Note: the PDK is modified. The flow below ran on ASAP7 with modified .lib files, in which the cells' delays, pin capacitances and power were randomly rescaled. The results are therefore not those of the original ASAP7. The other PDK files (.lef, .gds, wire RC) are unchanged.

==> config.mk <==
export PLATFORM = asap7
export DESIGN_NAME = uart_disp_rx
export DESIGN_NICKNAME = d
export VERILOG_FILES = /design/src/rtl/uart_pkg.sv /design/src/rtl/uart_byte_rx.sv /design/src/rtl/uart_disp_rx.sv
export SDC_FILE = /design/constraint.sdc
export NUM_CORES = 1
export LEC_CHECK = 0
export ABC_AREA = 1
export BC_NLDM_LIB_FILES = /design/modified/asap7sc7p5t_AO_RVT_FF_nldm_211120.lib /design/modified/asap7sc7p5t_INVBUF_RVT_FF_nldm_220122.lib /design/modified/asap7sc7p5t_OA_RVT_FF_nldm_211120.lib /design/modified/asap7sc7p5t_SIMPLE_RVT_FF_nldm_211120.lib /design/modified/asap7sc7p5t_SEQ_RVT_FF_nldm_220123.lib
export BUFFER_PORTS_ARGS = -buffer_cell BUFx2_ASAP7_75t_R
export CAP_MARGIN = 25
export CORE_ASPECT_RATIO = 0.9
export CORE_MARGIN = 2
export CORE_UTILIZATION = 32
export CORNER = BC
export CTS_CLUSTER_DIAMETER = 40
export CTS_CLUSTER_SIZE = 24
export DETAILED_ROUTE_END_ITERATION = 8
export PLACE_DENSITY = 0.57
export SLEW_MARGIN = 25
export SYNTH_ARGS = -nofsm -noshare
export SYNTH_HDL_FRONTEND = slang
export SYNTH_SLANG_ARGS = --single-unit
export TNS_END_PERCENT = 1
==> constraint.sdc <==
# times in ps, capacitances in fF
create_clock -name Clk -period 830 [get_ports Clk]
set_input_delay 124.5 -clock Clk [delete_from_list [all_inputs] [get_ports Clk]]
set_output_delay 124.5 -clock Clk [all_outputs]
set_load 10 [all_outputs]
==> src/rtl/uart_pkg.sv <==
// rtl/uart_pkg.sv - shared state encodings and frame constants for the display UART receiver
package uart_pkg;

  typedef enum logic [1:0] {
    RX_IDLE  = 2'd0,
    RX_START = 2'd1,
    RX_DATA  = 2'd2,
    RX_STOP  = 2'd3
  } rx_state_t;

  typedef enum logic [1:0] {
    P_HUNT = 2'd0,
    P_DATA = 2'd1,
    P_CHK  = 2'd2
  } parse_state_t;

  localparam logic [7:0] HEADER           = 8'hA5;
  localparam int         FRAME_DATA_BYTES = 4;

endpackage

==> src/rtl/uart_byte_rx.sv <==
// rtl/uart_byte_rx.sv - 2-flop synchroniser and 8N1 byte deserialiser
module uart_byte_rx
  import uart_pkg::*;
#(
  parameter int BIT_CNT_MAX = 433
) (
  input  logic       Clk,
  input  logic       Reset,
  input  logic       Uart_Rx,
  output logic [7:0] Rx_Byte,
  output logic       Rx_Byte_Valid,
  output logic       stop_err
);

  localparam int               CNT_W    = $clog2(BIT_CNT_MAX + 1);
  localparam logic [CNT_W-1:0] CNT_FULL = CNT_W'(BIT_CNT_MAX);
  localparam logic [CNT_W-1:0] CNT_HALF = CNT_W'(BIT_CNT_MAX / 2);
  localparam logic [CNT_W-1:0] CNT_ONE  = CNT_W'(1);

  logic             rx_meta;
  logic             rx_sync;
  logic             rx_prev;
  rx_state_t        state;
  logic [CNT_W-1:0] bit_cnt;
  logic [2:0]       bit_idx;
  logic [7:0]       shreg;

  always_ff @(posedge Clk) begin
    if (Reset) begin
      rx_meta       <= 1'b1;
      rx_sync       <= 1'b1;
      rx_prev       <= 1'b1;
      state         <= RX_IDLE;
      bit_cnt       <= '0;
      bit_idx       <= '0;
      shreg         <= '0;
      Rx_Byte       <= '0;
      Rx_Byte_Valid <= 1'b0;
      stop_err      <= 1'b0;
    end else begin
      Rx_Byte_Valid <= 1'b0;
      stop_err      <= 1'b0;
      rx_meta       <= Uart_Rx;
      rx_sync       <= rx_meta;
      rx_prev       <= rx_sync;
      case (state)
        // Edge detect means a line stuck low after a framing error is not re-armed.
        RX_IDLE: begin
          if (rx_prev && !rx_sync) begin
            state   <= RX_START;
            bit_cnt <= '0;
          end
        end
        RX_START: begin
          if (bit_cnt == CNT_HALF) begin
            bit_cnt <= '0;
            if (rx_sync) begin
              state <= RX_IDLE;
            end else begin
              state   <= RX_DATA;
              bit_idx <= '0;
            end
          end else begin
            bit_cnt <= bit_cnt + CNT_ONE;
          end
        end
        RX_DATA: begin
          if (bit_cnt == CNT_FULL) begin
            bit_cnt <= '0;
            shreg   <= {rx_sync, shreg[7:1]};
            if (bit_idx == 3'd7) state <= RX_STOP;
            else                 bit_idx <= bit_idx + 3'd1;
          end else begin
            bit_cnt <= bit_cnt + CNT_ONE;
          end
        end
        RX_STOP: begin
          if (bit_cnt == CNT_FULL) begin
            bit_cnt <= '0;
            state   <= RX_IDLE;
            if (rx_sync) begin
              Rx_Byte       <= shreg;
              Rx_Byte_Valid <= 1'b1;
            end else begin
              stop_err <= 1'b1;
            end
          end else begin
            bit_cnt <= bit_cnt + CNT_ONE;
          end
        end
        default: state <= RX_IDLE;
      endcase
    end
  end

endmodule

==> src/rtl/uart_disp_rx.sv <==
// rtl/uart_disp_rx.sv - UART frame parser loading the 32-bit hex display word
module uart_disp_rx
  import uart_pkg::parse_state_t, uart_pkg::P_HUNT, uart_pkg::P_DATA, uart_pkg::P_CHK,
         uart_pkg::FRAME_DATA_BYTES;
#(
  parameter int         CLOCK_FREQ    = 50_000_000,
  parameter int         BAUD          = 115200,
  parameter int         FRAME_TIMEOUT = CLOCK_FREQ / 100,
  parameter logic [7:0] HEADER        = uart_pkg::HEADER
) (
  input  logic        Clk,
  input  logic        Reset,
  input  logic        Uart_Rx,
  output logic [31:0] Disp_Data,
  output logic        Frame_Done,
  output logic        Frame_Err,
  output logic [7:0]  Rx_Byte,
  output logic        Rx_Byte_Valid
);

  localparam int               BIT_CNT_MAX = CLOCK_FREQ / BAUD - 1;
  localparam int               TMO_W       = $clog2(FRAME_TIMEOUT + 1);
  localparam logic [TMO_W-1:0] TMO_LAST    = TMO_W'(FRAME_TIMEOUT - 1);
  localparam logic [TMO_W-1:0] TMO_ONE     = TMO_W'(1);
  localparam logic [1:0]       IDX_LAST    = 2'(FRAME_DATA_BYTES - 1);

  logic             stop_err;
  parse_state_t     pstate;
  logic [1:0]       byte_idx;
  logic [7:0]       acc;
  logic [31:0]      shadow;
  logic [TMO_W-1:0] tmo_cnt;

  uart_byte_rx #(
    .BIT_CNT_MAX(BIT_CNT_MAX)
  ) u_byte_rx (
    .Clk          (Clk),
    .Reset        (Reset),
    .Uart_Rx      (Uart_Rx),
    .Rx_Byte      (Rx_Byte),
    .Rx_Byte_Valid(Rx_Byte_Valid),
    .stop_err     (stop_err)
  );

  always_ff @(posedge Clk) begin
    if (Reset) begin
      pstate     <= P_HUNT;
      byte_idx   <= '0;
      acc        <= '0;
      shadow     <= '0;
      tmo_cnt    <= '0;
      Disp_Data  <= '0;
      Frame_Done <= 1'b0;
      Frame_Err  <= 1'b0;
    end else begin
      Frame_Done <= 1'b0;
      Frame_Err  <= 1'b0;
      if (stop_err) begin
        pstate    <= P_HUNT;
        tmo_cnt   <= '0;
        Frame_Err <= 1'b1;
      end else if (Rx_Byte_Valid) begin
        // A byte arriving on the timeout terminal count takes priority over the timeout.
        tmo_cnt <= '0;
        case (pstate)
          P_HUNT: begin
            if (Rx_Byte == HEADER) begin
              pstate   <= P_DATA;
              byte_idx <= '0;
              acc      <= '0;
            end
          end
          P_DATA: begin
            shadow <= {shadow[23:0], Rx_Byte};
            acc    <= acc ^ Rx_Byte;
            if (byte_idx == IDX_LAST) pstate <= P_CHK;
            else                      byte_idx <= byte_idx + 2'd1;
          end
          P_CHK: begin
            if (Rx_Byte == acc) begin
              Disp_Data  <= shadow;
              Frame_Done <= 1'b1;
            end else begin
              Frame_Err <= 1'b1;
            end
            pstate <= P_HUNT;
          end
          default: pstate <= P_HUNT;
        endcase
      end else if (pstate != P_HUNT) begin
        if (tmo_cnt == TMO_LAST) begin
          tmo_cnt   <= '0;
          pstate    <= P_HUNT;
          Frame_Err <= 1'b1;
        end else begin
          tmo_cnt <= tmo_cnt + TMO_ONE;
        end
      end else begin
        tmo_cnt <= '0;
      end
    end
  end

endmodule

==> asap7_excerpts/config.mk <==
# Some lines of asap7/config.mk
# A value set with ?= is a default, which the design's own settings replace.
export DONT_USE_CELLS          = *x1p*_ASAP7* *xp*_ASAP7*
export DONT_USE_CELLS          += SDF* ICG*
export IO_PLACER_H             ?= M4
export IO_PLACER_V             ?= M5
export PLACE_DENSITY ?= 0.60
export MIN_ROUTING_LAYER       ?= M2
export MIN_CLK_ROUTING_LAYER   ?= M4
export MAX_ROUTING_LAYER       ?= M7
==> asap7_excerpts/tech.lef <==
# Some lines of asap7/lef/asap7_tech_1x_201209.lef
LAYER M2
  TYPE ROUTING ;
  DIRECTION HORIZONTAL ;
  WIDTH 0.018 ;
  PITCH 0.045 0.036 ;
END M2
LAYER M3
  TYPE ROUTING ;
  DIRECTION VERTICAL ;
  PITCH 0.036 ;
  WIDTH 0.018 ;
END M3
LAYER M4
  TYPE ROUTING ;
  DIRECTION HORIZONTAL ;
  PITCH 0.048 ;
  WIDTH 0.024 ;
END M4
LAYER M5
  TYPE ROUTING ;
  DIRECTION VERTICAL ;
  PITCH 0.048 ;
  WIDTH 0.024 ;
END M5
LAYER M6
  TYPE ROUTING ;
  DIRECTION HORIZONTAL ;
  PITCH 0.064 ;
  WIDTH 0.032 ;
END M6
LAYER M7
  TYPE ROUTING ;
  DIRECTION VERTICAL ;
  PITCH 0.064 ;
  WIDTH 0.032 ;
  TYPE ROUTING ;
  DIRECTION VERTICAL ;
END M7
# Some lines of asap7/lef/asap7sc7p5t_28_R_1x_220121a.lef
SITE asap7sc7p5t
  CLASS CORE ;
  SIZE 0.054 BY 0.270 ;
END asap7sc7p5t
==> asap7_excerpts/setRC.tcl <==
# Some lines of asap7/setRC.tcl
# Resistance in kohm and capacitance in fF, per um of wire. Final timing uses extracted values instead.
set_layer_rc -layer M2 -resistance 4.62311E-02 -capacitance 1.84542E-01
set_layer_rc -layer M3 -resistance 3.63251E-02 -capacitance 1.53955E-01
set_layer_rc -layer M4 -resistance 2.03083E-02 -capacitance 1.89434E-01
set_layer_rc -layer M5 -resistance 1.93005E-02 -capacitance 1.71593E-01
set_layer_rc -layer M6 -resistance 1.18619E-02 -capacitance 1.76146E-01
set_layer_rc -layer M7 -resistance 1.25311E-02 -capacitance 1.47030E-01
set_wire_rc -signal -resistance 3.23151E-02 -capacitance 1.73323E-01
set_wire_rc -clock -resistance 5.13971E-02 -capacitance 1.44549E-01
==> asap7_excerpts/modified/cells.lib <==
/* Modified .lib (not the original ASAP7 values) */
/* Excerpt of the modified library that the flow read. It holds, for a selection of cell families,
   the type with the most instances after synthesis (run 1). Some cells of the worst setup path
   after layout (run 1) are included. Delay tables are given for some arcs of that path, cut to the
   rows and columns near its slews and loads. Further tables are examples, with their first few
   index points only. All files have the units and conditions of the first. Other cells, attributes
   and tables are omitted. */
/* /design/modified/asap7sc7p5t_AO_RVT_FF_nldm_211120.lib (modified) */
library (asap7sc7p5t_AO_RVT_FF_nldm_211120) {
  delay_model : table_lookup;
  capacitive_load_unit (1,ff);
  leakage_power_unit : "1pW";
  time_unit : "1ps";
  voltage_unit : "1V";
  nom_voltage : 0.77;
  lu_table_template (delay_template_7x7_x1) {
    variable_1 : input_net_transition;
    variable_2 : total_output_net_capacitance;
  }
  power_lut_template (power_template_7x7_x1) {
    variable_1 : input_transition_time;
    variable_2 : total_output_net_capacitance;
  }
  cell (AO21x1_ASAP7_75t_R) {
    area : 0.08748;
    pin (Y) {
      direction : output;
      function : "(A1 * A2) + (B)";
      timing () {
        related_pin : "A1";
        timing_sense : positive_unate;
        timing_type : combinational;
        cell_fall (delay_template_7x7_x1) {
          index_1 ("160, 320");
          index_2 ("0.72, 1.44, 2.88");
          values ( \
            "44.1569, 47.158, 51.9696", \
            "60.1004, 63.4105, 68.6264" \
          );
        }
      }
    }
    pin (A1) {
      direction : input;
      capacitance : 0.73781;
    }
    pin (A2) {
      direction : input;
      capacitance : 0.754666;
    }
    pin (B) {
      direction : input;
      capacitance : 0.755011;
    }
  }
  cell (AOI21x1_ASAP7_75t_R) {
    area : 0.11664;
    leakage_power () {
      value : 37.1646;
    }
    pin (Y) {
      direction : output;
      function : "(!A1 * !B) + (!A2 * !B)";
      timing () {
        related_pin : "A2";
        timing_sense : negative_unate;
        timing_type : combinational;
        cell_rise (delay_template_7x7_x1) {
          index_1 ("5, 10, 20");
          index_2 ("0.72, 1.44");
          values ( \
            "8.86386, 11.0424", \
            "10.2673, 12.4755", \
            "12.3839, 14.9352" \
          );
        }
      }
      internal_power () {
        related_pin : "B";
        when : "(!A1 * !A2)";
        rise_power (power_template_7x7_x1) {
          index_1 ("5, 10");
          index_2 ("0.36, 0.72, 1.44");
          values ( \
            "0.347536, 0.352653, 0.357971", \
            "0.341687, 0.344526, 0.349534" \
          );
        }
      }
    }
    pin (A1) {
      direction : input;
      capacitance : 1.47535;
    }
    pin (A2) {
      direction : input;
      capacitance : 1.29683;
    }
    pin (B) {
      direction : input;
      capacitance : 1.47753;
    }
  }
}
/* /design/modified/asap7sc7p5t_INVBUF_RVT_FF_nldm_220122.lib (modified) */
library (asap7sc7p5t_INVBUF_RVT_FF_nldm_211120) {
  lu_table_template (delay_template_7x7_x1) {
    variable_1 : input_net_transition;
    variable_2 : total_output_net_capacitance;
  }
  cell (BUFx2_ASAP7_75t_R) {
    area : 0.0729;
    leakage_power () {
      value : 88.7182;
    }
    pin (Y) {
      direction : output;
      function : "A";
    }
    pin (A) {
      direction : input;
      capacitance : 0.640517;
    }
  }
  cell (BUFx3_ASAP7_75t_R) {
    area : 0.08748;
    pin (Y) {
      direction : output;
      function : "A";
      timing () {
        related_pin : "A";
        timing_sense : positive_unate;
        timing_type : combinational;
        cell_rise (delay_template_7x7_x1) {
          index_1 ("5, 10");
          index_2 ("23.04, 46.08, 92.16");
          values ( \
            "51.7783, 85.0187, 151.367", \
            "54.2065, 87.4418, 153.793" \
          );
        }
      }
    }
    pin (A) {
      direction : input;
      capacitance : 0.769799;
    }
  }
  cell (INVx1_ASAP7_75t_R) {
    area : 0.04374;
    leakage_power () {
      value : 25.4406;
    }
    pin (Y) {
      direction : output;
      function : "!A";
      timing () {
        related_pin : "A";
        timing_sense : negative_unate;
        timing_type : combinational;
        cell_rise (delay_template_7x7_x1) {
          index_1 ("5, 10");
          index_2 ("0.72, 1.44, 2.88");
          values ( \
            "5.92027, 8.17137, 12.5794", \
            "7.60503, 10.0883, 14.4764" \
          );
        }
      }
    }
    pin (A) {
      direction : input;
      capacitance : 0.711065;
    }
  }
}
/* /design/modified/asap7sc7p5t_OA_RVT_FF_nldm_211120.lib (modified) */
library (asap7sc7p5t_OA_RVT_FF_nldm_211120) {
  lu_table_template (delay_template_7x7_x1) {
    variable_1 : input_net_transition;
    variable_2 : total_output_net_capacitance;
  }
  cell (OA211x2_ASAP7_75t_R) {
    area : 0.11664;
    leakage_power () {
      value : 112.067;
    }
    pin (Y) {
      direction : output;
      function : "(A1 * B * C) + (A2 * B * C)";
      timing () {
        related_pin : "A1";
        timing_sense : positive_unate;
        timing_type : combinational;
        cell_rise (delay_template_7x7_x1) {
          index_1 ("5, 10");
          index_2 ("1.44, 2.88, 5.76");
          values ( \
            "23.0372, 26.4698, 32.139", \
            "24.7267, 28.0453, 33.7419" \
          );
        }
      }
    }
    pin (A1) {
      direction : input;
      capacitance : 0.562813;
    }
    pin (A2) {
      direction : input;
      capacitance : 0.593236;
    }
    pin (B) {
      direction : input;
      capacitance : 0.454498;
    }
    pin (C) {
      direction : input;
      capacitance : 0.465151;
    }
  }
}
/* /design/modified/asap7sc7p5t_SIMPLE_RVT_FF_nldm_211120.lib (modified) */
library (asap7sc7p5t_SIMPLE_RVT_FF_nldm_250407) {
  lu_table_template (delay_template_7x7) {
    variable_1 : input_net_transition;
    variable_2 : total_output_net_capacitance;
  }
  power_lut_template (power_template_7x7) {
    variable_1 : input_transition_time;
    variable_2 : total_output_net_capacitance;
  }
  cell (AND2x2_ASAP7_75t_R) {
    area : 0.08748;
    cell_leakage_power : 87.7339;
    leakage_power () {
      value : 87.7339;
    }
    pin (Y) {
      direction : output;
      function : "(A * B)";
      timing () {
        related_pin : "A";
        timing_sense : positive_unate;
        timing_type : combinational;
        cell_rise (delay_template_7x7) {
          index_1 ("5, 10, 20");
          index_2 ("1.44, 2.88, 5.76");
          values ( \
            "19.0577, 22.321, 27.9501", \
            "20.3298, 23.5899, 29.2117", \
            "22.6, 25.8774, 31.5158" \
          );
        }
      }
    }
    pin (A) {
      direction : input;
      capacitance : 0.559872;
    }
    pin (B) {
      direction : input;
      capacitance : 0.571241;
    }
  }
  cell (NAND2x1_ASAP7_75t_R) {
    area : 0.08748;
    cell_leakage_power : 46.7346;
    leakage_power () {
      value : 46.7346;
    }
    pin (Y) {
      direction : output;
      function : "(!A) + (!B)";
      timing () {
        related_pin : "A";
        timing_sense : negative_unate;
        timing_type : combinational;
        cell_rise (delay_template_7x7) {
          index_1 ("5, 10, 20");
          index_2 ("0.72, 1.44, 2.88");
          values ( \
            "11.4773, 14.4407, 20.201", \
            "13.9031, 16.8841, 22.6837", \
            "18.1956, 21.7425, 27.7707" \
          );
        }
      }
    }
    pin (A) {
      direction : input;
      capacitance : 1.10056;
    }
    pin (B) {
      direction : input;
      capacitance : 1.10216;
    }
  }
  cell (NOR2x1_ASAP7_75t_R) {
    area : 0.08748;
    cell_leakage_power : 39.4507;
    leakage_power () {
      value : 39.4507;
    }
    pin (Y) {
      direction : output;
      function : "(!A * !B)";
    }
    pin (A) {
      direction : input;
      capacitance : 1.03497;
    }
    pin (B) {
      direction : input;
      capacitance : 1.04898;
    }
  }
  cell (NOR2x2_ASAP7_75t_R) {
    area : 0.1458;
    pin (Y) {
      direction : output;
      function : "(!A * !B)";
      timing () {
        related_pin : "A";
        timing_sense : negative_unate;
        timing_type : combinational;
        cell_fall (delay_template_7x7) {
          index_1 ("80, 160");
          index_2 ("23.04, 46.08, 92.16");
          values ( \
            "90.1566, 134.577, 221.026", \
            "118.402, 173.693, 262.953" \
          );
        }
      }
    }
    pin (A) {
      direction : input;
      capacitance : 2.00289;
    }
    pin (B) {
      direction : input;
      capacitance : 2.11525;
    }
  }
  cell (OR4x1_ASAP7_75t_R) {
    area : 0.10206;
    cell_leakage_power : 33.4621;
    leakage_power () {
      value : 33.4621;
    }
    pin (Y) {
      direction : output;
      function : "(A) + (B) + (C) + (D)";
      timing () {
        related_pin : "B";
        timing_sense : positive_unate;
        timing_type : combinational;
        cell_rise (delay_template_7x7) {
          index_1 ("10, 20, 40");
          index_2 ("0.72, 1.44");
          values ( \
            "12.4348, 14.5826", \
            "14.6993, 16.877", \
            "17.5865, 19.7834" \
          );
        }
      }
      internal_power () {
        related_pin : "D";
        rise_power (power_template_7x7) {
          index_1 ("5, 10");
          index_2 ("0.72, 1.44, 2.88");
          values ( \
            "0.34664, 0.357926, 0.368231", \
            "0.343637, 0.35511, 0.364596" \
          );
        }
      }
    }
    pin (A) {
      direction : input;
      capacitance : 0.735762;
    }
    pin (B) {
      direction : input;
      capacitance : 0.687282;
    }
    pin (C) {
      direction : input;
      capacitance : 0.685814;
    }
    pin (D) {
      direction : input;
      capacitance : 0.706096;
    }
  }
  cell (XOR2x2_ASAP7_75t_R) {
    area : 0.16038;
    cell_leakage_power : 100.941;
    leakage_power () {
      value : 100.941;
    }
    pin (Y) {
      direction : output;
      function : "(A * !B) + (!A * B)";
      timing () {
        related_pin : "A";
        timing_sense : non_unate;
        timing_type : combinational;
        cell_rise (delay_template_7x7) {
          index_1 ("20, 40, 80, 160");
          index_2 ("1.44, 2.88, 5.76");
          values ( \
            "42.7098, 46.7912, 53.7252", \
            "48.6523, 52.7015, 59.6177", \
            "57.3688, 61.429, 68.346", \
            "70.4024, 74.4679, 81.4114" \
          );
        }
      }
    }
    pin (A) {
      direction : input;
      capacitance : 1.15516;
    }
    pin (B) {
      direction : input;
      capacitance : 1.25482;
    }
  }
}
/* /design/modified/asap7sc7p5t_SEQ_RVT_FF_nldm_220123.lib (modified) */
library (asap7sc7p5t_SEQ_RVT_FF_nldm_220123) {
  lu_table_template (delay_template_7x7) {
    variable_1 : input_net_transition;
    variable_2 : total_output_net_capacitance;
  }
  power_lut_template (passive_power_template_7x1) {
    variable_1 : input_transition_time;
  }
  cell (DFFHQNx1_ASAP7_75t_R) {
    area : 0.2916;
    leakage_power () {
      value : 140.149;
    }
    pin (QN) {
      direction : output;
      function : "IQN";
      timing () {
        related_pin : "CLK";
        timing_sense : non_unate;
        timing_type : rising_edge;
        cell_rise (delay_template_7x7) {
          index_1 ("20, 40");
          index_2 ("2.88, 5.76, 11.52, 23.04");
          values ( \
            "72.8063, 87.0305, 111.923, 159.354", \
            "78.5939, 92.8164, 117.709, 165.146" \
          );
        }
      }
    }
    pin (CLK) {
      direction : input;
      capacitance : 0.657733;
      internal_power () {
        when : "(!D * !QN)";
        fall_power (passive_power_template_7x1) {
          index_1 ("5, 10, 20");
          values ( \
            "0.58395, 0.579237, 0.575042" \
          );
        }
      }
    }
    pin (D) {
      direction : input;
      capacitance : 0.782901;
    }
    ff (IQN,IQNN) {
      clocked_on : "CLK";
      next_state : "!D";
    }
  }
}
The following results are with the modified .lib, not the original.
* After elaboration in Yosys (flattened, before gate mapping)
Cells that the tools add are included.
** Storage, ports and cells
- Register bits :: 132
- Input bits :: 3
- Output and inout port bits :: 43
** Operators by class
- Bitwise logic cells :: 7
- Eq/ne operators :: 23
- $add $sub $neg :: 4
- Reductions and logical operators :: 23
- Mux-type cells :: 36
** Operator list (count)
- $mux 9 :: 3
- $pmux 9 s3 :: 1
- $mux 2 :: 13
- $add 19x1->19 const B :: 1
- $eq 19x19->1 const B :: 1
- $pmux 8 s2 :: 1
- $reduce_and 5->1 :: 3
- $mux 3 :: 4
- $reduce_and 4->1 :: 3
- $ne 2x1->1 const B :: 5
- $reduce_bool 2->1 :: 5
- $add 9x1->9 const B :: 1
- $eq 9x8->1 const B :: 1
- $eq 9x9->1 const B :: 1
- $mux 1 :: 9
- $eq 2x2->1 const B :: 4
- $eq 8x8->1 :: 1
- $eq 8x8->1 const B :: 1
- $mux 8 :: 1
- $ne 2x2->1 const B :: 4
- $pmux 2 s2 :: 2
- $pmux 2 s4 :: 1
- $xor 8x8->8 :: 1
- $ne 3x3->1 const B :: 2
- other kinds (15) :: 24

* Logic depth before layout (Yosys ltp)
Gate-level depths: netlist (run 1).
- Depth after elaboration :: 5
- Mapped depth :: 8

* Hierarchy
A second synthesis (run 1) with hierarchy kept.
** Second synthesis, totals
- Cells, all modules :: 704
- Area total of the unflattened synthesis :: 93.560 µm²
** Modules (own cells, without submodules)
- uart_disp_rx :: cells an instance 503, area an instance 68.366 µm², times used 1
- uart_byte_rx :: cells an instance 201, area an instance 25.194 µm², times used 1

* Worst setup path after synthesis (run 1)
OpenSTA, ideal clock, no wires.
- Kind :: input to register
- Start point :: in Reset
- End point :: reg tmo_cnt[11]
- Stages :: 5
- Arrival :: 300.8 ps
- Setup slack :: 510.7 ps
- Path through :: BUFx2 NOR2x1 NAND3x2 BUFx12f NOR2x2
** Between the ends
- Cells in the longest elaborated chain, start to end :: 1
** RTL lines
- start, declared :: RTL line uart_disp_rx.sv:12 : input logic Reset,
- $reduce_or 5->1 (no source line)
- end signal, assigned :: RTL line uart_disp_rx.sv:96 : tmo_cnt <= tmo_cnt + TMO_ONE;
- end, declared :: RTL line uart_disp_rx.sv:32 : logic [TMO_W-1:0] tmo_cnt;
Every way passes these cells.
A chain may end at the register's enable or synchronous reset.

* Worst setup path after layout (run 1)
- Start point :: reg u_byte_rx.Rx_Byte[5]
- End point :: reg Disp_Data[7]
** Between the ends
- Cells in the longest elaborated chain, start to end :: 2
** RTL lines
- start, declared :: RTL line uart_byte_rx.sv:10 : output logic [7:0] Rx_Byte,
- start signal, assigned :: RTL line uart_byte_rx.sv:82 : Rx_Byte <= shreg;
- $eq 8x8->1 :: RTL line uart_disp_rx.sv:80 : if (Rx_Byte == acc) begin
- $reduce_and 4->1 (no source line)
- end signal, assigned :: RTL line uart_disp_rx.sv:81 : Disp_Data <= shadow;
- end, declared :: RTL line uart_disp_rx.sv:14 : output logic [31:0] Disp_Data,
Every way passes these cells.

* Use of the excerpt's cells after synthesis (run 1)
** Cells by type
- DFFHQNx1 :: count 132, area of all instances 38.491 µm²
- INVx1 :: count 132, area of all instances 5.774 µm²
- OR4x1 :: count 75, area of all instances 7.654 µm²
- NAND2x1 :: count 68, area of all instances 5.949 µm²
- AOI21x1 :: count 66, area of all instances 7.698 µm²
- AO21x1 :: count 56, area of all instances 4.899 µm²
- OA211x2 :: count 32, area of all instances 3.732 µm²
- NOR2x1 :: count 29, area of all instances 2.537 µm²
- BUFx2 :: count 26, area of all instances 1.895 µm²
- AND2x2 :: count 19, area of all instances 1.662 µm²
- XOR2x2 :: count 16, area of all instances 2.566 µm²
- BUFx3 :: count 10, area of all instances 0.875 µm²
- NOR2x2 :: count 3, area of all instances 0.437 µm²
- other types (20) :: count 81, area of all instances 9.506 µm²
- total :: count 745, area of all instances 93.676 µm²

* Slew, load and delay along the final worst setup path (run 1)
With extracted wires. A load is pins plus wire; the timer also models wire resistance, so a delay can differ from the table's value at that load.
** Start of the path
- Kind :: register to register
- Clock arrival at the launching flip-flop :: 112.2 ps
** Arcs
- DFFHQNx1 :: arc CLK -> QN, edges rise -> rise, wire delay to the input 0.0 ps, slew at the input 24.2 ps, fanout 5, load 6.88 fF, arc delay 92.7 ps
- XOR2x2 :: arc A -> Y, edges rise -> rise, wire delay to the input 1.0 ps, slew at the input 77.6 ps, fanout 2, load 1.32 fF, arc delay 56.5 ps
- OR4x1 :: arc B -> Y, edges rise -> rise, wire delay to the input 0.1 ps, slew at the input 14.9 ps, fanout 1, load 1.00 fF, arc delay 14.3 ps
- BUFx3 :: arc A -> Y, edges rise -> rise, wire delay to the input 0.1 ps, slew at the input 9.5 ps, fanout 35, load 32.37 fF, arc delay 57.9 ps
- NOR2x2 :: arc A -> Y, edges rise -> fall, wire delay to the input 18.5 ps, slew at the input 132.6 ps, fanout 32, load 29.08 fF, arc delay 120.1 ps
- AO21x1 :: arc A1 -> Y, edges fall -> fall, wire delay to the input 7.0 ps, slew at the input 169.4 ps, fanout 1, load 1.43 fF, arc delay 48.0 ps
- AOI21x1 :: arc A2 -> Y, edges fall -> rise, wire delay to the input 0.1 ps, slew at the input 15.8 ps, fanout 1, load 1.05 fF, arc delay 12.6 ps
** At the end point
- Arrival :: 541.3 ps
- Data required time :: 924.5 ps
- Setup slack :: 383.2 ps

The following results are with the modified .lib, not the original.
==> results of run 1 <==
==> cell type report <==
| cell class | count | share of cell area |
|---|---|---|
| inverters | 136 | 0.0579 |
| well taps | 118 | 0.0332 |
| repair buffers | 51 | 0.0380 |
| multi-input cells | 431 | 0.433 |
| clock inverters | 15 | 0.0349 |
| clock buffers | 17 | 0.0325 |
| flip-flops and latches | 132 | 0.371 |
==> registers in the layout (all words and copies together) (netlist names), 2 cells and up <==
signal / count
u_byte_rx.Rx_Byte: 8
Disp_Data: 32
byte_idx: 2
acc: 8
pstate: 2
u_byte_rx.shreg: 8
shadow: 32
u_byte_rx.bit_cnt: 9
u_byte_rx.bit_idx: 3
tmo_cnt: 19
u_byte_rx.state: 2
==> worst paths after layout <==
check	from	to	slack, ps	depth (start not counted)
setup / recovery	u_byte_rx.Rx_Byte[5]	Disp_Data[7]	383	6
hold / removal	Uart_Rx	u_byte_rx.rx_meta	23	2
setup reg to reg	u_byte_rx.Rx_Byte[5]	Disp_Data[7]	383	6
hold reg to reg	u_byte_rx.rx_meta	u_byte_rx.rx_sync	51	1
==> placed cells by master (no fill, tap or decap), types with 2 or more instances in the layout <==
master,count
AND2x2,19
AND3x1,4
AND4x1,2
AO21x1,56
AOI21x1,66
BUFx10,16
BUFx2,44
BUFx3,5
BUFx6f,2
CKINVDCx5p33,3
CKINVDCx8,5
DFFHQNx1,132
INVx1,132
INVx11,2
INVx2,4
INVx6,2
INVx8,3
NAND2x1,68
NOR2x1,29
NOR2x2,3
OA211x2,32
OA21x2,11
OAI21x1,22
OR2x2,9
OR3x1,3
OR4x1,75
OR5x1,4
XNOR2x2,4
XOR2x2,16
==> cell families (layout without fill, tap and decap cells) <==
| family | Yosys count | in the layout | share of synthesized area |
|---|---|---|---|
| simple gates | 222 | 222 | 0.227 |
| compound gates | 188 | 188 | 0.216 |
| buf+inv | 182 | 219 | 0.110 |
| xor+xnor | 21 | 21 | 0.0361 |
| flops | 132 | 132 | 0.411 |
==> stage by stage <==
stage	worst slack, ps	area (um2)	hold WS (ps)	util	power (mW)
4_1_cts	390	103	20.3	0.361	0.523
5_1_grt	373	104	16.8	0.362	0.535
2_1_floorplan	511	93.7	49.4	-	0.255
3_3_place_gp	387	96.4	49.7	0.337	0.258
6_report	383	104	22.6	0.362	0.519
3_5_place_dp	384	96.4	49.8	0.337	0.258
==> per-layer routing <==
| layer | up-vias | global-route usage | routed length, um |
|---|---|---|---|
| M7 | - | 0 | 0 |
| M6 | 0 | 0 | 0 |
| M5 | 0 | 0.0125 | 37 |
| M4 | 45 | 0.0134 | 94 |
| M3 | 191 | 0.0786 | 727 |
| M2 | 3212 | 0.122 | 825 |
| M1 | 2509 | - | - |
==> power by group through the flow <==
stage          clock [mW]  sequential, mW  combinational, mW
2_1_floorplan           0           0.205             0.0496
3_5_place_dp            0           0.205             0.0522
6_report            0.270           0.197             0.0519
4_1_cts             0.273           0.198             0.0523
5_1_grt             0.283           0.198             0.0546
3_3_place_gp            0           0.205             0.0524
==> summary.md, run 1 <==
| Metric | Value |
|---|---|
| Status | `completed` |
| GRT Residual Overflow | `0` |
| Ratio of final minimum period to clock period | `0.538` |
| Max Clk Rate | `2240 MHz` |
| Count of pins over their slew limit | `0` |
| Worst path arrival time | `541 ps` |
| HP Class | `primary input to register` |
| Rel. slew slack | `0.336` |
| Horiz. Die Dim | `22.0 um` |
| Vias in the first global route | `5361` |
| DP Cell Count | `866` |
| Synth Flop Type | `DFFHQNx1` |
| DRT Wirelength | `1680 um` |
| CP required | `925 ps` |
| Crit path buf inv count | `1` |
| Layout Nets | `772` |
| Post-CTS Repair Setup Buffers | `0` |
| Critical path endpoint category | `register` |
| Clock transition at the registers of the reported paths | `24 ps` |
| RePlAce Congestion | `0.536` |
| Min Tclk post-route | `447 ps` |
| Final count of hold timing violations | `0` |
| Flop pwr share | `0.380` |
| Commonest cells in the netlist | `DFFHQNx1, INVx1, OR4x1` |
| Fill cells | `1376` |
| Synth cell types | `33` |
| Final Skew | `8.63 ps` |
| Number of max-cap violations | `0` |
| Tot GR Track Use | `0.0461` |
| Power Dens Cells | `5010 nW/um2` |
| Largest net degree at the start of global routing | `47` |
| Clock share of power | `0.520` |
| Drt drc | `0` |
| Register area share after synthesis | `0.411` |
| H-tree depth | `4` |
| Cell count after synthesis | `745` |
| Wirelength per Cell | `1.87 um` |
| HPWL Detailed | `1140 um` |
| VDD IR-drop max | `1.83 mV` |
| Slowest cell on crit path | `NOR2x2` |
| Worst Setup Path Type | `register to register` |
| DRT Pass-1 Iters | `4` |
| Worst slew pin tran | `212 ps` |
| Post-synth ARST share | `0` |
| Vias per cell | `6.62` |
| P_int | `325 uW` |
| Critical-path cell list | `XOR2x2, OR4x1, BUFx3, NOR2x2, AO21x1, AOI21x1` |
| Later-pin clock latency in the skew report | `114 ps` |
| Post-route insts no fill | `900` |
| Row cnt | `59` |
| Syn nets | `748` |
| Logic pwr share | `0.100` |
| CTS resizes | `0` |
| RSZ-0062 raised after global routing | `false` |
| Synth area leaders | `DFFHQNx1, AOI21x1, OR4x1, NAND2x1, INVx1` |
| Clock buffer depth | `2` |
| I/O Pins | `46` |
| CTS tree | `built` |
| Post-CTS Hold Fix Bufs | `0` |
| Starting Density | `0.327` |
| Die ar. | `446 um2` |
| Initial drt markers | `197` |
| Register area | `38.5 um2` |
| Final setup viols | `0` |
| Total CTS buffers | `17` |
| Switching Fraction | `0.375` |
| Clock Sinks | `132` |
| Fraction of layout cells with a size suffix above 1 | `0.237` |
| Crit path max fanout | `35` |
| Sw Pwr | `195 uW` |
| Leading area contributor after synthesis | `DFFHQNx1` |
| DR vias | `5957` |
| Ys Warns | `1` |
| Leak Pwr | `53.0 nW` |
| Final ANT Viol Nets | `0` |
| PortBufs | `45` |
| Top cell type's share of synthesized area | `0.411` |
| Die Height | `20.2 um` |
| Clk root buf | `BUFx4` |
| Post-synthesis cell area | `93.7 um2` |
| Core Area | `286 um2` |
| Global-route wire length before repair | `2730 um` |
| Startpoint Class | `register` |
| Crit path max-delay family | `simple AND/OR/NAND/NOR gates` |
| Area growth syn-to-layout | `10.7%` |
| Setup TNS | `0 ps` |
| Yosys reg bits | `132` |
| Mean Syn Cell Area | `0.126 um2` |
| CP max stage delay | `120 ps` |
| Ant. Diodes | `0` |
| Multi-input gate area | `44.9 um2` |
No activity file was read; power rests on OpenSTA's default activity.
==> run 2, diff against run 1 <==
clock period = 465 ps   (was 830 ps; I/O delays follow)
The following results are with the modified .lib, not the original.
==> summary.md, run 2 (synthesis results as in run 1) <==
| Metric | Value |
|---|---|
| Status | `completed` |
| Vias in the first global route | `5381` |
| Min Tclk post-route | `403 ps` |
| Drt drc | `0` |
| Most frequent cells in the layout | `DFFHQNx1, INVx1, OR4x1` |
| Count of pins over their slew limit | `0` |
| Rel. slew slack | `0.289` |
| Clock share of power | `0.485` |
| Crit path max fanout | `35` |
| Setup TNS | `0 ps` |
| CTS resizes | `0` |
| Fraction of layout cells with a size suffix above 1 | `0.240` |
| Worst Setup Path Type | `register to register` |
| Logic pwr share | `0.108` |
| Clock transition at the registers of the reported paths | `22 ps` |
| Final count of hold timing violations | `0` |
| Die Height | `20.2 um` |
| Layout Nets | `777` |
| VDD IR-drop max | `4.15 mV` |
| DRT Wirelength | `1680 um` |
| CTS tree | `built` |
| Row cnt | `59` |
| Initial drt markers | `148` |
| Ratio of final minimum period to clock period | `0.867` |
| Final Skew | `6.85 ps` |
| Max Clk Rate | `2480 MHz` |
| Tot GR Track Use | `0.0463` |
| DR vias | `5950` |
| H-tree depth | `4` |
| Area growth syn-to-layout | `9.24%` |
| Die ar. | `446 um2` |
| Switching Fraction | `0.344` |
| Largest net degree at the start of global routing | `55` |
| Sw Pwr | `298 uW` |
| Clock Sinks | `132` |
| Global-route wire length before repair | `2710 um` |
| HP Class | `primary input to register` |
| Wirelength per Cell | `1.86 um` |
| Total CTS buffers | `17` |
| RSZ-0062 raised after global routing | `false` |
| Later-pin clock latency in the skew report | `112 ps` |
| P_int | `567 uW` |
| HPWL Detailed | `1160 um` |
| Worst path arrival time | `495 ps` |
| Clock buffer depth | `2` |
| Vias per cell | `6.58` |
| CP required | `557 ps` |
| DRT Pass-1 Iters | `4` |
| I/O Pins | `46` |
| Number of max-cap violations | `0` |
| Leak Pwr | `52.9 nW` |
| Final setup viols | `0` |
| Core Area | `286 um2` |
| Ant. Diodes | `0` |
| RePlAce Congestion | `0.515` |
| Startpoint Class | `register` |
| Top flop regs | `Disp_Data: 32 flops, shadow: 32 flops, tmo_cnt: 19 flops` |
| Horiz. Die Dim | `22.0 um` |
| Flop pwr share | `0.407` |
| Critical path endpoint category | `register` |
| Final ANT Viol Nets | `0` |
| Starting Density | `0.327` |
| Pwr Total | `865 uW` |
| GRT Residual Overflow | `0` |
| PortBufs | `45` |
| Power Dens Cells | `8450 nW/um2` |
| Worst slew pin tran | `227 ps` |
| Clk root buf | `BUFx4` |
[run 2: worst paths after layout]
path | depth (start not counted) | startpoint | end | slack (ps)
hold / removal | 4 | Uart_Rx | u_byte_rx.rx_meta | 13
setup / recovery | 5 | u_byte_rx.Rx_Byte[0] | Disp_Data[18] | 62
hold reg to reg | 1 | u_byte_rx.rx_meta | u_byte_rx.rx_sync | 49
setup reg to reg | 5 | u_byte_rx.Rx_Byte[0] | Disp_Data[18] | 62
[run 2: power by group through the flow]
stage / logic, mW / clock network, mW / registers (mW)
after floorplan: 0.0885 / 0 / 0.366
after global placement: 0.0934 / 0 / 0.367
after detailed placement: 0.0934 / 0 / 0.367
after CTS: 0.0941 / 0.425 / 0.352
after global routing: 0.0987 / 0.442 / 0.353
final: 0.0933 / 0.419 / 0.352
[run 2: what timing repair did]
item,in CTS,in global routing
setup buffers,0,0
hold buffers,3,0
endpoints found under the setup margin,0,0
endpoints found under the hold margin,4,0
[run 2: layout make-up]
cell class	count	area, um2
fillers	1390	184
multi-input cells	431	44.9
flip-flops and latches	132	38.5
inverters	136	6.01
repair buffers	56	4.39
clock buffers	19	3.57
well taps	118	3.44
clock inverters	12	1.57
[run 2: routing by layer]
layer | up-vias | wire length, um | GRT usage
M4 | 41 | 86 | 0.0178
M3 | 156 | 720 | 0.0786
M5 | 0 | 26 | 0.00951
M7 | - | 0 | 0
M6 | 0 | 0 | 0
M2 | 3235 | 846 | 0.122
M1 | 2518 | - | -
[run 2: per-stage QoR]
step                cell area [um2]  utilization  setup WS [ps]  instances  hold slack, ps
floorplan                      93.7            -            168        745            49.4
global placement               96.7        0.338           83.9        868            52.9
detailed placement             96.7        0.338           79.4        868            52.3
CTS                             102        0.356           72.2        902            9.19
global route                    102        0.357           48.7        904            8.01
finish                          102        0.357           61.8        904            13.3
[run 2: critical path, cell delays in order, from the launching register on]
cell	delay, ps
DFFHQNx1	88
XOR2x2	54
OR4x2	49
NOR2x2	113
AO21x1	48
AOI21x1	12
==> run 3, diff against run 2 <==
ABC_AREA = 0   (was 1)
HOLD_SLACK_MARGIN = 3.0   (was default)
The following results are with the modified .lib, not the original.
==> summary.md, run 3 <==
| Metric | Value |
|---|---|
| Worst slew pin tran | `153 ps` |
| DRT Pass-1 Iters | `4` |
| Largest net degree at the start of global routing | `67` |
| Drt drc | `0` |
| Power Dens Cells | `8490 nW/um2` |
| Synth area leaders | `DFFHQNx1, OA211x2, NAND2x1, INVx1, AND3x1` |
| Clock buffer depth | `2` |
| Min Tclk post-route | `354 ps` |
| Ratio of final minimum period to clock period | `0.760` |
| Worst path arrival time | `284 ps` |
| GRT Residual Overflow | `0` |
| Pwr Total | `795 uW` |
| Clk root buf | `BUFx4` |
| HPWL Detailed | `1030 um` |
| Yosys reg bits | `132` |
| Post-synth ARST share | `0` |
| Leak Pwr | `55.4 nW` |
| Syn nets | `622` |
| Starting Density | `0.327` |
| Worst Setup Path Type | `register to output port` |
| Total CTS buffers | `17` |
| Critical path endpoint category | `output port` |
| Initial drt markers | `167` |
| Row cnt | `56` |
| Final setup viols | `0` |
| Status | `completed` |
| I/O Pins | `46` |
| Count of pins over their slew limit | `0` |
| PortBufs | `45` |
| Die Height | `19.4 um` |
| Crit path max fanout | `8` |
| Vias in the first global route | `4942` |
| Final core occ | `0.363` |
| H-tree depth | `4` |
| Setup TNS | `0 ps` |
| M2 wire length | `660 um` |
| Later-pin clock latency in the skew report | `113 ps` |
| Fraction of layout cells with a size suffix above 1 | `0.361` |
| CTS resizes | `0` |
| Post-synthesis cell area | `84.4 um2` |
| Post-CTS Repair Setup Buffers | `0` |
| RSZ-0062 raised after global routing | `false` |
| Synth cell types | `41` |
| Vias per cell | `6.67` |
| Global-route wire length before repair | `2400 um` |
| Cell count after synthesis | `619` |
| Final Skew | `7.67 ps` |
| M4 wire length | `78 um` |
| Final ANT Viol Nets | `0` |
| Synth Flop Type | `DFFHQNx1` |
| CTS tree | `built` |
| RePlAce Congestion | `0.519` |
| Die ar. | `410 um2` |
| Leading area contributor after synthesis | `DFFHQNx1` |
| Clock transition at the registers of the reported paths | `23 ps` |
| Core Area | `258 um2` |
| Ant. Diodes | `0` |
| Area growth syn-to-layout | `10.9%` |
| Register area share after synthesis | `0.456` |
| Post-DP Area | `88.2 um2` |
| Post-route cell area | `93.6 um2` |
| Tot GR Track Use | `0.0437` |
| Most common cell after layout, fill and taps aside | `DFFHQNx1` |
| Number of max-cap violations | `0` |
| Clock Sinks | `132` |
| Commonest cells in the netlist | `DFFHQNx1, NAND2x1, OA211x2` |
| Wirelength per Cell | `1.86 um` |
| Wire length on M3 | `690 um` |
| Startpoint Class | `register` |
| Layout Nets | `660` |
| Most common cell in the netlist | `DFFHQNx1` |
| Ys Warns | `1` |
| Max Clk Rate | `2830 MHz` |
| Top cell type's share of synthesized area | `0.456` |
| Mean Syn Cell Area | `0.136 um2` |
| Final count of hold timing violations | `0` |
| DRT Wirelength | `1460 um` |
| Top flop regs | `Disp_Data: 32 flops, shadow: 32 flops, tmo_cnt: 19 flops` |
| HP Class | `primary input to register` |
| Fill cells | `1197` |
| Most frequent cells in the layout | `DFFHQNx1, NAND2x1, OA211x2` |
| Rel. slew slack | `0.523` |
| VDD IR-drop max | `3.23 mV` |
| Horiz. Die Dim | `21.1 um` |
| CP required | `395 ps` |
| DR vias | `5215` |
## run 3: changes by cell type in the layout (fill, tap and decap cells not counted), sizes merged, moves of 13 or more
| cell | before | now |
|---|---|---|
| AOI21 | 66 | 1 |
| OR4 | 76 | 5 |
| OR3 | 4 | 17 |
| INV | 146 | 101 |
| OA211 | 32 | 95 |
| AO21 | 56 | 8 |
| NOR2 | 32 | 7 |
| AND3 | 4 | 28 |
| NAND2 | 69 | 108 |
| XOR2 | 17 | 4 |
## run 3: what timing repair did
action	4_1_cts	5_1_grt
hold buffers	4	0
endpoints found under the hold margin	4	0
endpoints found under the setup margin	0	0
## run 3: cells by family after synthesis
group	count (synthesis)	synth area share
buffers and inverters	120	0.0824
DFF	132	0.456
and+or+nand+nor	212	0.240
xor gates and xnor gates	13	0.0247
AOI/OAI and AO/OA	142	0.197
## run 3: path summary, 6_finish.rpt
kind / from / endpoint / slack, ps / cells past startpoint
worst min register to register: u_byte_rx.rx_meta / u_byte_rx.rx_sync / 48 / 1
worst max register to register: pstate[0] / shadow[16] / 128 / 6
worst max-delay path: u_byte_rx.Rx_Byte_Valid / Rx_Byte_Valid / 111 / 2
worst min-delay path: Reset / u_byte_rx.bit_idx[0] / 7 / 3
## run 3: final cells by class
| cell class | count | area, um2 | area share |
|---|---|---|---|
| tap | 112 | 3.27 | 0.0349 |
| multi-input combinational | 367 | 39.0 | 0.416 |
| timing repair buffer | 52 | 3.95 | 0.0422 |
| sequential | 132 | 38.5 | 0.411 |
| inverter | 87 | 3.83 | 0.0410 |
| clock inverter | 15 | 1.74 | 0.0185 |
| clock buffer | 17 | 3.37 | 0.0360 |
## run 3: report_power, final
| group | internal, mW | switching [mW] |
|---|---|---|
| registers | 0.342 | 0.00349 |
| logic | 0.00901 | 0.0127 |
| clock network | 0.190 | 0.238 |
| total | 0.541 | 0.254 |
## run 3: critical path, cell delays in order (launching register included)
cell and delay (ps):
DFFHQNx1 92, INVx2 25, BUFx2 51
## run 3: metrics by stage
step / instances / hold WS (ps) / setup WS (ps)
floorplan: 619 / 49.4 / 150
detailed placement: 746 / 50.6 / 122
CTS: 782 / 4.30 / 107
global route: 782 / 3.04 / 96.9
global placement: 746 / 50.9 / 128
finish: 782 / 7.05 / 111
## run 3: metal layers
metal,up-vias,part of all wire,track usage
M7,-,0,0
M2,2825,0.45,0.101
M3,171,0.47,0.0834
M6,0,0,0
M5,0,0.019,0.0119
M1,2183,-,-
M4,36,0.054,0.0165
